--- src/rtl/key_entry.sv ---
// rtl/key_entry.sv - four-digit keypad entry collector with timeout and failure lockout.
// Feeds user_key/validate_en to the validation stage and reports its verdict as key_ok/key_bad.
module key_entry #(
  parameter int unsigned TIMEOUT_CYCLES = 250_000_000,
  parameter int unsigned LOCKOUT_CYCLES = 1_500_000_000,
  parameter int unsigned MAX_FAILS      = 3
) (
  input  logic        clock,
  input  logic        reset,
  input  logic [3:0]  digit,
  input  logic        digit_valid,
  input  logic        enter,
  input  logic        clear,
  input  logic        correct_signal,
  output logic [15:0] user_key,
  output logic        validate_en,
  output logic [2:0]  digit_count,
  output logic        key_ok,
  output logic        key_bad,
  output logic [2:0]  fail_count,
  output logic        lockout
);

  localparam int unsigned LIMIT = (TIMEOUT_CYCLES > LOCKOUT_CYCLES) ? TIMEOUT_CYCLES : LOCKOUT_CYCLES;
  localparam int TW = (LIMIT > 1) ? $clog2(LIMIT) : 1;
  localparam logic [TW-1:0] TIMEOUT_LAST = TW'(TIMEOUT_CYCLES - 1);
  localparam logic [TW-1:0] LOCKOUT_LAST = TW'(LOCKOUT_CYCLES - 1);
  localparam logic [2:0]    FAIL_MAX     = 3'(MAX_FAILS);

  typedef enum logic [2:0] {
    S_IDLE, S_ENTRY, S_FULL, S_SUBMIT, S_CHECK, S_LOCKOUT
  } state_t;

  state_t        state, state_next;
  logic [TW-1:0] timer, timer_next;
  logic [15:0]   key_next;
  logic [2:0]    count_next, fail_next, fail_inc;
  logic          ok_next, bad_next, fail_event;

  always_ff @(posedge clock) begin
    if (reset) begin
      state       <= S_IDLE;
      timer       <= '0;
      user_key    <= '0;
      digit_count <= '0;
      fail_count  <= '0;
      validate_en <= 1'b0;
      key_ok      <= 1'b0;
      key_bad     <= 1'b0;
      lockout     <= 1'b0;
    end else begin
      state       <= state_next;
      timer       <= timer_next;
      user_key    <= key_next;
      digit_count <= count_next;
      fail_count  <= fail_next;
      validate_en <= (state_next == S_SUBMIT);
      key_ok      <= ok_next;
      key_bad     <= bad_next;
      lockout     <= (state_next == S_LOCKOUT);
    end
  end

  assign fail_inc = (fail_count >= FAIL_MAX) ? fail_count : fail_count + 3'd1;

  always_comb begin
    state_next = state;
    timer_next = timer;
    key_next   = user_key;
    count_next = digit_count;
    fail_next  = fail_count;
    ok_next    = 1'b0;
    bad_next   = 1'b0;
    fail_event = 1'b0;

    case (state)
      S_IDLE: begin
        if (digit_valid) begin
          key_next   = {user_key[11:0], digit};
          count_next = 3'd1;
          state_next = S_ENTRY;
        end
      end
      S_ENTRY, S_FULL: begin
        // Accepted inputs win over a timeout landing in the same cycle.
        if (clear) begin
          state_next = S_IDLE;
        end else if (enter) begin
          if (state == S_FULL) state_next = S_SUBMIT;
          else                 fail_event = 1'b1;
        end else if (digit_valid && state == S_ENTRY) begin
          key_next   = {user_key[11:0], digit};
          count_next = digit_count + 3'd1;
          timer_next = '0;
          if (digit_count == 3'd3) state_next = S_FULL;
        end else if (timer == TIMEOUT_LAST) begin
          state_next = S_IDLE;
        end else begin
          timer_next = timer + TW'(1);
        end
      end
      S_SUBMIT: state_next = S_CHECK;
      S_CHECK: begin
        if (correct_signal) begin
          ok_next    = 1'b1;
          fail_next  = '0;
          state_next = S_IDLE;
        end else begin
          fail_event = 1'b1;
        end
      end
      S_LOCKOUT: begin
        if (timer == LOCKOUT_LAST) begin
          fail_next  = '0;
          state_next = S_IDLE;
        end else begin
          timer_next = timer + TW'(1);
        end
      end
      default: state_next = S_IDLE;
    endcase

    if (fail_event) begin
      bad_next   = 1'b1;
      fail_next  = fail_inc;
      state_next = (fail_inc == FAIL_MAX) ? S_LOCKOUT : S_IDLE;
    end

    if (state_next != state) timer_next = '0;

    // A stale entry never survives into IDLE or a lockout.
    if (state_next == S_IDLE || state_next == S_LOCKOUT) begin
      key_next   = '0;
      count_next = '0;
    end
  end

endmodule
--- config.mk ---
export PLATFORM = ihp-sg13g2
export DESIGN_NAME = key_entry
export DESIGN_NICKNAME = d
export VERILOG_FILES = /design/src/rtl/key_entry.sv
export SDC_FILE = /design/constraint.sdc
export NUM_CORES = 1
export LEC_CHECK = 0
export BUFFER_PORTS_ARGS = -buffer_cell sg13g2_buf_2
export CORE_UTILIZATION = 55
export CTS_BUF_LIST = sg13g2_buf_2 sg13g2_buf_4 sg13g2_buf_8
export CTS_CLUSTER_SIZE = 8
export DETAILED_ROUTE_END_ITERATION = 6
export PLACE_DENSITY_LB_ADDON = 0.25
export SLEW_MARGIN = 20
export SYNTH_ARGS = -nofsm -noshare
export SYNTH_HDL_FRONTEND = slang
export SYNTH_SLANG_ARGS = --single-unit
--- constraint.sdc ---
create_clock -name clock -period 2.01 [get_ports clock]
set_clock_uncertainty 0.2 [all_clocks]
set_input_delay 0.402 -clock clock [delete_from_list [all_inputs] [get_ports clock]]
set_output_delay 0.402 -clock clock [all_outputs]
set_load 0.01 [all_outputs]
==> results of run 1 <==
## state kept, by name, indices dropped and copies added (netlist names)
name	flops
timer	31
validate_en	1
state	3
key_bad	1
key_ok	1
digit_count	3
user_key	16
lockout	1
fail_count	3
## power by group through the flow
stage	sequential (mW)	clock (mW)	combinational (mW)
floorplan	1.64	0	0.107
global placement	1.65	0	0.127
detailed placement	1.65	0	0.129
CTS	1.63	0.967	0.130
global route	1.63	1.02	0.157
finish	1.63	0.949	0.141
## final cells by class
type,count,area share (%)
repair buffers,80,9.14
tie cells,60,5.60
clock inverters,4,0.280
multi-input cells,297,40.9
flip-flops and latches,60,37.8
inverters,17,1.19
clock buffers,17,5.04
## metal layers
layer	part of all wire [%]	vias up	track usage (%)
Metal3	44	57	12.0
Metal2	54	1383	20.3
Metal5	0	-	0
Metal4	2.4	0	0
Metal1	-	1660	-
## metrics by stage
stage          hold WS, ps  worst slack (ps)  area [um2]
2_1_floorplan         83.7               116        6960
3_3_place_gp           102              56.2        7280
3_5_place_dp           106              32.2        7280
4_1_cts               45.8              27.4        7690
5_1_grt               41.8             -30.9        7780
6_report              56.9               105        7780
## synthesized netlist by cell type (8+ instances only)
cell      instances  area share (%)
a21oi_1          20             2.8
and2_1           26             3.6
and4_1            9             2.0
buf_1            16             1.8
buf_2            10             1.4
dfrbpq_1         60              45
inv_1            17             1.4
mux2_1           19             5.3
nand2_1          14             1.6
nand2b_1          8             1.1
nand3_1          14             1.9
nand4_1          16             2.7
nor2_1           36             4.0
nor2b_1          13             1.8
nor3_1           36             5.0
nor4_1           10             1.7
o21ai_1          14             1.9
xnor2_1          19             4.2
## kinds of logic after synthesis
group	synth area share [%]
AND/OR/NAND/NOR	30.3
other	0.111
buffers and inverters	6.83
multiplexers	5.28
XOR/XNOR	5.11
AO/OA/AOI/OAI	7.41
flip-flops	45.0
## worst max-delay path, delay by kind of cell (launching register included)
kind                   cells  cell delay (ps)
AO/OA/AOI/OAI              1              200
flip-flops                 1              220
multiplexers               1              280
AND/OR/NAND/NOR            5              760
buffers and inverters      1              120
## what timing repair did
action                     in CTS  in global routing
gates resized for setup         0                 15
hold buffers                    0                  0
setup endpoints to repair       0                 38
setup buffers                   0                  2
## how the worst min path moves through the flow
stage                                             to                       start  cells after the start
after floorplan               timer[29]$_SDFFE_PP0P_      timer[29]$_SDFFE_PP0P_                      2
after global placement    fail_count[1]$_SDFFE_PP0P_  fail_count[1]$_SDFFE_PP0P_                      2
after detailed placement  fail_count[1]$_SDFFE_PP0P_  fail_count[1]$_SDFFE_PP0P_                      2
after CTS                          key_ok$_SDFF_PP0_              correct_signal                      3
after global routing               key_ok$_SDFF_PP0_              correct_signal                      3
final                              key_ok$_SDFF_PP0_              correct_signal                      3
==> flow_summary.yaml, run 1 <==
yosys:
  synth_area_um2: 6540
  synth.avg_cell_area_um2: 16.0
  ys.flop_type: "dfrbpq_1"
  yosysWarnings: 1
  synth-seq-cells: 60
  ys_seq_area_share_pct: 45.0
  syn-instance-count: 408
  ys_types: 35
die:
  initial_core_util_pct: 56.9
  core_area_um2: 11500
  die-area_um2: 20700
  die_y_um: 144
  pin_count: 36
  rows: 28
  tap_cells: 0
  die_w_um: 144
placement:
  port_buffers: 35
  hpwl_mm: 9.02
  routabilityCongestion: 0.492
  placed_cells: 513
power_and_ir_drop:
  p_comb_share_pct: 5.2
  switching_share_pct: 15.8
  p_switching_uw: 430
  p_seq_share_pct: 59.9
  p_int_mw: 2.29
  leakagePower_nw: 269
  irDropWorstVdd_mv: 2.91
  p_clk_share_pct: 34.9
  power_density_nw_per_um2: 350
  power_mw: 2.72
worst_setup_path:
  timing.rr.end: "timer[2]$_SDFFE_PP0P_"
  crit_chain: "and4_2, nand3_1, nor4_2, nand3_1, a221oi_1, mux2_2, buf_4, nor3_1"
  start_kind: "flop"
  slowest_delay_ps: 280
  crit_end: "timer[2]$_SDFFE_PP0P_"
  cpMaxStageDelayCell: "mux2_2"
  worst_setup_path_end_kind: "flop"
  crit_top_cell: "nand3_1"
  critical_path_required_ps: 2010
  crit_type: "reg -> reg"
  r2r_setup_slack_ps: 100
  reg2reg_from: "timer[1]$_SDFFE_PP0P_"
  critical_path_arrival_ps: 1900
  reg2regPathDepth: 8
  cp_max_fo: 8
  crit_start: "timer[1]$_SDFFE_PP0P_"
route:
  metal4_wirelength_um: 278
  metal2_length_mm: 6.17
  ant_nets: 0
  wl_metal3_mm: 4.97
  drt_first_iter_violations: 261
  vias: 3100
  via_per_inst: 5.79
  drc: 0
  wl_per_cell_um: 21.3
  wl_mm: 11.4
  first_pass_iters: 4
clock_network:
  clk_pin_slew_ps: 30
  cts.sinks: 60
  clk_latency_ps: 340
  htree_levels: 4
  cts_tree: "done"
  clk_path_buf_depth: 2
  cts_buffers: 17
  cts_root_buffer: "buf_4"
layout:
  layout_commonest_cell: "tiehi"
  fin_cells: 535
  layout.nets: 543
  num_antenna_cells: 0
  nFillCells: 572
  ff_latch_area_um2: 2940
  final_cell_mix: "tiehi (60), dfrbpq_1 (58), buf_2 (38)"
  drive_gt1_share_pct: 14.2
  final_util_pct: 67.8
  multi_input_area_um2: 3180
  area_delta_synth_final_pct: 19.0
global_routing:
  grt_pass1_wl_mm: 18.9
  grt_usage_pct: 7.80
  grt_max_degree: 17
  grt-ovfl-total: 0
  antenna_found_initial: 0
  grt_pass1_vias: 3158
timing:
  fanout_violations: 1
  worst_pin_slew_ps: 283
  slew_violations: 0
  finalSetupTns_ps: 0
  max_freq_mhz: 525
  fin_crit_ps: 1910
  rsz0062_at_grt: "true"
  period_share_pct: 94.8
  slew_headroom_pct: 88.7
  hold_viol: 0
  setup_viol: 0
run:
  maxCapViolCount: 0
status:
  outcome: "finished, violations left"
  failed_checks: "max-fanout violations"
hold_path:
  hold_class: "in -> reg"
Power figures use the tool's default switching activity.
==> run 2, diff against run 1 <==
Settings changed: CELL_PAD_IN_SITES_DETAIL_PLACEMENT set to 0, CELL_PAD_IN_SITES_GLOBAL_PLACEMENT set to 2, CORE_UTILIZATION 55 to 44.
Clock period 2.01 ns to 2.4 ns, I/O delays scaled along.
==> run 2 against run 1 <==
Compared with the run above: the run still ends with max-fanout violations unresolved; global-route usage shrank 0.90 points; sequential power shrank 16%; clock power shrank 16%; routed wire length grew 3.1%; first-iteration DRC count shrank 34%.
==> flow_summary.yaml, run 2 (synthesis gave the netlist of run 1 again) <==
status:
  outcome: "finished, violations left"
  failed_checks: "max-fanout violations"
global_routing:
  grt_max_degree: 17
  grt_pass1_wl_mm: 19.4
  grt_usage_pct: 6.90
  grt_pass1_vias: 3137
  antenna_found_initial: 0
  grt-ovfl-total: 0
timing:
  worst_pin_slew_ps: 421
  rsz0062_at_grt: "false"
  max_freq_mhz: 470
  fin_crit_ps: 2130
  period_share_pct: 88.7
  slew_violations: 0
  worst_slack_ps: 271
  hold_viol: 0
  fanout_violations: 1
  setup_viol: 0
  finalSetupTns_ps: 0
  slew_headroom_pct: 83.2
layout:
  largest_reg_flops: 31
  final_cell_mix: "dfrbpq_1 (60), tiehi (60), nor2_1 (36), nor3_1 (36), buf_2 (35)"
  fin_area_um2: 7540
  fin_cells: 517
  num_antenna_cells: 0
  layout.nets: 525
  drive_gt1_share_pct: 11.2
  largest_register: "timer"
  area_delta_synth_final_pct: 15.3
  largestRegisters: "timer x31, user_key x16"
power_and_ir_drop:
  irDropWorstVdd_mv: 6.74
  power_density_nw_per_um2: 301
  leakagePower_nw: 441
placement:
  placed_cells: 496
  port_buffers: 35
  hpwl_mm: 9.11
  dpl-instance-area_um2: 7120
  routabilityCongestion: 0.491
  pre_cts_ws_ps: 230
clock_network:
  cts.sinks: 60
  clk_path_buf_depth: 2
  ctsResizeCount: 0
  cts_buffers: 17
  cts-hold-fix-buffers: 0
  cts_setup_buffers: 0
  clk_latency_ps: 330
  cts_tree: "done"
  htree_levels: 4
  clk_pin_slew_ps: 30
  cts_root_buffer: "buf_4"
worst_setup_path:
  cp_max_fo: 8
  reg2regPathDepth: 9
  reg2reg_from: "timer[0]$_SDFFE_PP0P_"
  worst_setup_path_end_kind: "flop"
  timing.rr.end: "timer[6]$_SDFFE_PP0P_"
  critical_path_arrival_ps: 2120
  r2r_setup_slack_ps: 270
  critical_path_required_ps: 2390
  start_kind: "flop"
  crit_end: "timer[6]$_SDFFE_PP0P_"
  crit_type: "reg -> reg"
  crit_start: "timer[0]$_SDFFE_PP0P_"
route:
  drt_first_iter_violations: 172
  wl_metal3_mm: 5.38
  via_per_inst: 5.89
  vias: 3043
  drc: 0
  wl_mm: 11.8
  wl_per_cell_um: 22.8
  first_pass_iters: 5
  metal4_wirelength_um: 365
  metal2_length_mm: 6.00
  ant_nets: 0
die:
  die_y_um: 157
  pin_count: 36
  tap_cells: 0
  die-area_um2: 24600
  rows: 31
  initial_core_util_pct: 45.9
  core_area_um2: 14200
  die_w_um: 157
run:
  maxCapViolCount: 0
hold_path:
  hold_class: "reg -> reg"
[run 2: cell count changes in the layout (fill, tap and decap cells not counted), moves of 2 or more]
| cell | delta |
|---|---|
| nor3_1 | +4 |
| buf_1 | -9 |
| buf_4 | -4 |
| dfrbpq_2 | -2 |
| nor3_2 | -4 |
| buf_2 | -3 |
| buf_8 | -2 |
| dfrbpq_1 | +2 |
[run 2: worst max-delay path, stage by stage (launching register included)]
cell and delay [ps]:
dfrbpq_1 240, and4_2 220, and4_1 200, nand4_1 130, a221oi_1 370, buf_1 200, buf_1 180, nor3_1 80
xnor2_1 100, nor3_1 80
[run 2: how the worst min path moves through the flow]
| stage | startpoint | end | slack [ps] | depth (start not counted) |
|---|---|---|---|---|
| finish | fail_count[0]$_SDFFE_PP0P_ | fail_count[0]$_SDFFE_PP0P_ | 120 | 2 |
| global route | correct_signal | key_ok$_SDFF_PP0_ | 100 | 3 |
| CTS | fail_count[1]$_SDFFE_PP0P_ | fail_count[1]$_SDFFE_PP0P_ | 120 | 2 |
| detailed placement | fail_count[1]$_SDFFE_PP0P_ | fail_count[1]$_SDFFE_PP0P_ | 110 | 2 |
| global placement | timer[29]$_SDFFE_PP0P_ | timer[29]$_SDFFE_PP0P_ | 100 | 2 |
| floorplan | timer[29]$_SDFFE_PP0P_ | timer[29]$_SDFFE_PP0P_ | 80 | 2 |
[run 2: report_power, final]
part / internal (mW) / switching (mW)
combinational: 0.0408 / 0.0659
sequential: 1.36 / 0.00465
clock: 0.506 / 0.290
[run 2: final cells by class]
class                   instances  area [um2]
tie cells                      60         435
clock inverters                 4        21.8
fillers                       845        6690
flip-flops and latches         60        2940
repair buffers                 62         513
clock buffers                  17         392
multi-input cells             297        3140
inverters                      17        92.5
[run 2: layer usage]
layer | track usage (%) | vias up | part of all wire [%]
Metal2 | 16.2 | 1346 | 51
Metal4 | 0 | 4 | 3.1
Metal1 | - | 1627 | -
Metal3 | 11.8 | 66 | 46
Metal5 | 0 | - | 0.14
[run 2: per-stage QoR]
step	hold slack, ps	utilization [%]	total power [mW]
floorplan	83.7	-	1.47
global placement	104	50.1	1.48
detailed placement	109	50.1	1.48
CTS	120	53.0	2.29
global route	103	53.0	2.35
finish	115	53.0	2.27
==> run 3, diff against run 2 <==
Settings changed: RECOVER_POWER set to 50.
==> run 3 against run 2 <==
Compared with the run above: the flow still finishes with violations (max-fanout violations); routed wire length down 0.31%; cell count stayed put; clock-buffer cell count unchanged; worst setup slack got worse by 9.1 ps; hold slack worse by 1.4 ps; sequential power is essentially flat; non-clock buffer count is the same; via count down 0.39%; clock power barely moved; register-to-register slack is essentially flat; critical path type unchanged.
==> flow_summary.yaml, run 3 (synthesis gave the netlist of run 1 again) <==
clock_network:
  cts_root_buffer: "buf_4"
  clk_path_buf_depth: 2
  cts_buffers: 17
  cts-hold-fix-buffers: 0
  cts_tree: "done"
  htree_levels: 4
  ctsResizeCount: 0
  clk_pin_slew_ps: 30
  clk_latency_ps: 330
  cts.sinks: 60
  cts_setup_buffers: 0
worst_setup_path:
  crit_chain: "and4_1, and4_1, nand4_1, a221oi_1, buf_1, buf_1, nor3_1, xnor2_1, nor3_1"
  cpMaxStageDelayCell: "a221oi_1"
  slowest_delay_ps: 370
  critical_path_required_ps: 2390
  crit_type: "reg -> reg"
  start_kind: "flop"
  worst_setup_path_end_kind: "flop"
  critical_path_arrival_ps: 2130
  cp_max_fo: 8
timing:
  fin_crit_ps: 2140
  fanout_violations: 1
  setup_viol: 0
  rsz0062_at_grt: "false"
  worst_pin_slew_ps: 417
  max_freq_mhz: 468
  finalSetupTns_ps: 0
  slew_violations: 0
  slew_headroom_pct: 83.4
  hold_viol: 0
  period_share_pct: 89.1
  worst_slack_ps: 262
global_routing:
  grt_pass1_wl_mm: 19.4
  grtUsagemetal4_pct: 0
  metal2_usage_pct: 16.2
  grt_max_degree: 17
  grtUsagemetal3_pct: 11.8
  grt_usage_pct: 6.90
  grt-ovfl-total: 0
  grt_pass1_vias: 3137
  busiest_layer: "Metal2"
  antenna_found_initial: 0
die:
  pin_count: 36
  tap_cells: 0
  initial_core_util_pct: 45.9
  rows: 31
  core_area_um2: 14200
  die-area_um2: 24600
  die_y_um: 157
  die_w_um: 157
power_and_ir_drop:
  irDropWorstVdd_mv: 6.75
  power_density_nw_per_um2: 303
  leakagePower_nw: 441
layout:
  largest_reg_flops: 31
  multi_input_area_um2: 3130
  largest_register: "timer"
  ff_latch_area_um2: 2940
  drive_gt1_share_pct: 5.61
  area_delta_synth_final_pct: 14.4
  num_antenna_cells: 0
  final_cell_mix: "dfrbpq_1 (60), tiehi (60), buf_1 (53)"
  nFillCells: 856
  layout.nets: 525
  largestRegisters: "timer x31, user_key x16"
route:
  first_pass_iters: 5
  drt_first_iter_violations: 163
  wl_per_cell_um: 22.7
  via_per_inst: 5.86
  ant_nets: 0
  vias: 3031
  wl_mm: 11.7
  drc: 0
placement:
  port_buffers: 35
  hpwl_mm: 9.11
  routabilityCongestion: 0.491
  pre_cts_ws_ps: 230
status:
  failed_checks: "max-fanout violations"
  outcome: "finished, violations left"
hold_path:
  hold_class: "reg -> reg"
run:
  maxCapViolCount: 0
-- run 3: changes by cell type in the layout (fill, tap and decap cells not counted) --
cell     previous run  this run
nor2b_1            13        14
a21oi_2             1         0
buf_2              35         9
nor2b_2             1         0
a21oi_1            20        21
and4_1              9        10
and4_2              1         0
buf_1              27        53
-- run 3: layout make-up --
cell class | instances | area share (%)
sequential | 60 | 39.3
multi-input combinational | 297 | 41.9
clock buffer | 17 | 5.24
clock inverter | 4 | 0.291
timing repair buffer | 62 | 6.23
inverter | 17 | 1.24
tie | 60 | 5.82
-- run 3: worst max-delay path: cells and delay by family (launching register included) --
family / cells / cell delay [ps]
and+or+nand+nor: 5 / 700
buffers and inverters: 2 / 380
xor gates and xnor gates: 1 / 100
DFF: 1 / 240
AOI/OAI and AO/OA: 1 / 370
-- run 3: metal layers --
metal | part of all wire, % | wire length, um
Metal3 | 46 | 5390
Metal2 | 51 | 6010
Metal4 | 2.7 | 315
Metal5 | 0.077 | 9
-- run 3: power breakdown --
part           switching [mW]  internal (mW)
sequential            0.00457           1.36
clock                   0.290          0.506
combinational          0.0654         0.0394
-- run 3: final timing paths --
check,cells after the start,slack (ps),start,end
max,9,260,timer[0]$_SDFFE_PP0P_,timer[6]$_SDFFE_PP0P_
min,2,110,fail_count[0]$_SDFFE_PP0P_,fail_count[0]$_SDFFE_PP0P_
max reg2reg,9,260,timer[0]$_SDFFE_PP0P_,timer[6]$_SDFFE_PP0P_
min reg2reg,2,110,fail_count[0]$_SDFFE_PP0P_,fail_count[0]$_SDFFE_PP0P_
-- run 3: through the flow --
stage | utilization (%) | instance area, um2 | instances | hold slack, ps | total power, mW
after floorplan | - | 6960 | 467 | 83.7 | 1.47
after global placement | 50.1 | 7120 | 496 | 104 | 1.48
after detailed placement | 50.1 | 7120 | 496 | 109 | 1.48
after CTS | 53.0 | 7540 | 517 | 120 | 2.29
after global routing | 52.6 | 7480 | 517 | 103 | 2.35
final | 52.6 | 7480 | 517 | 114 | 2.27
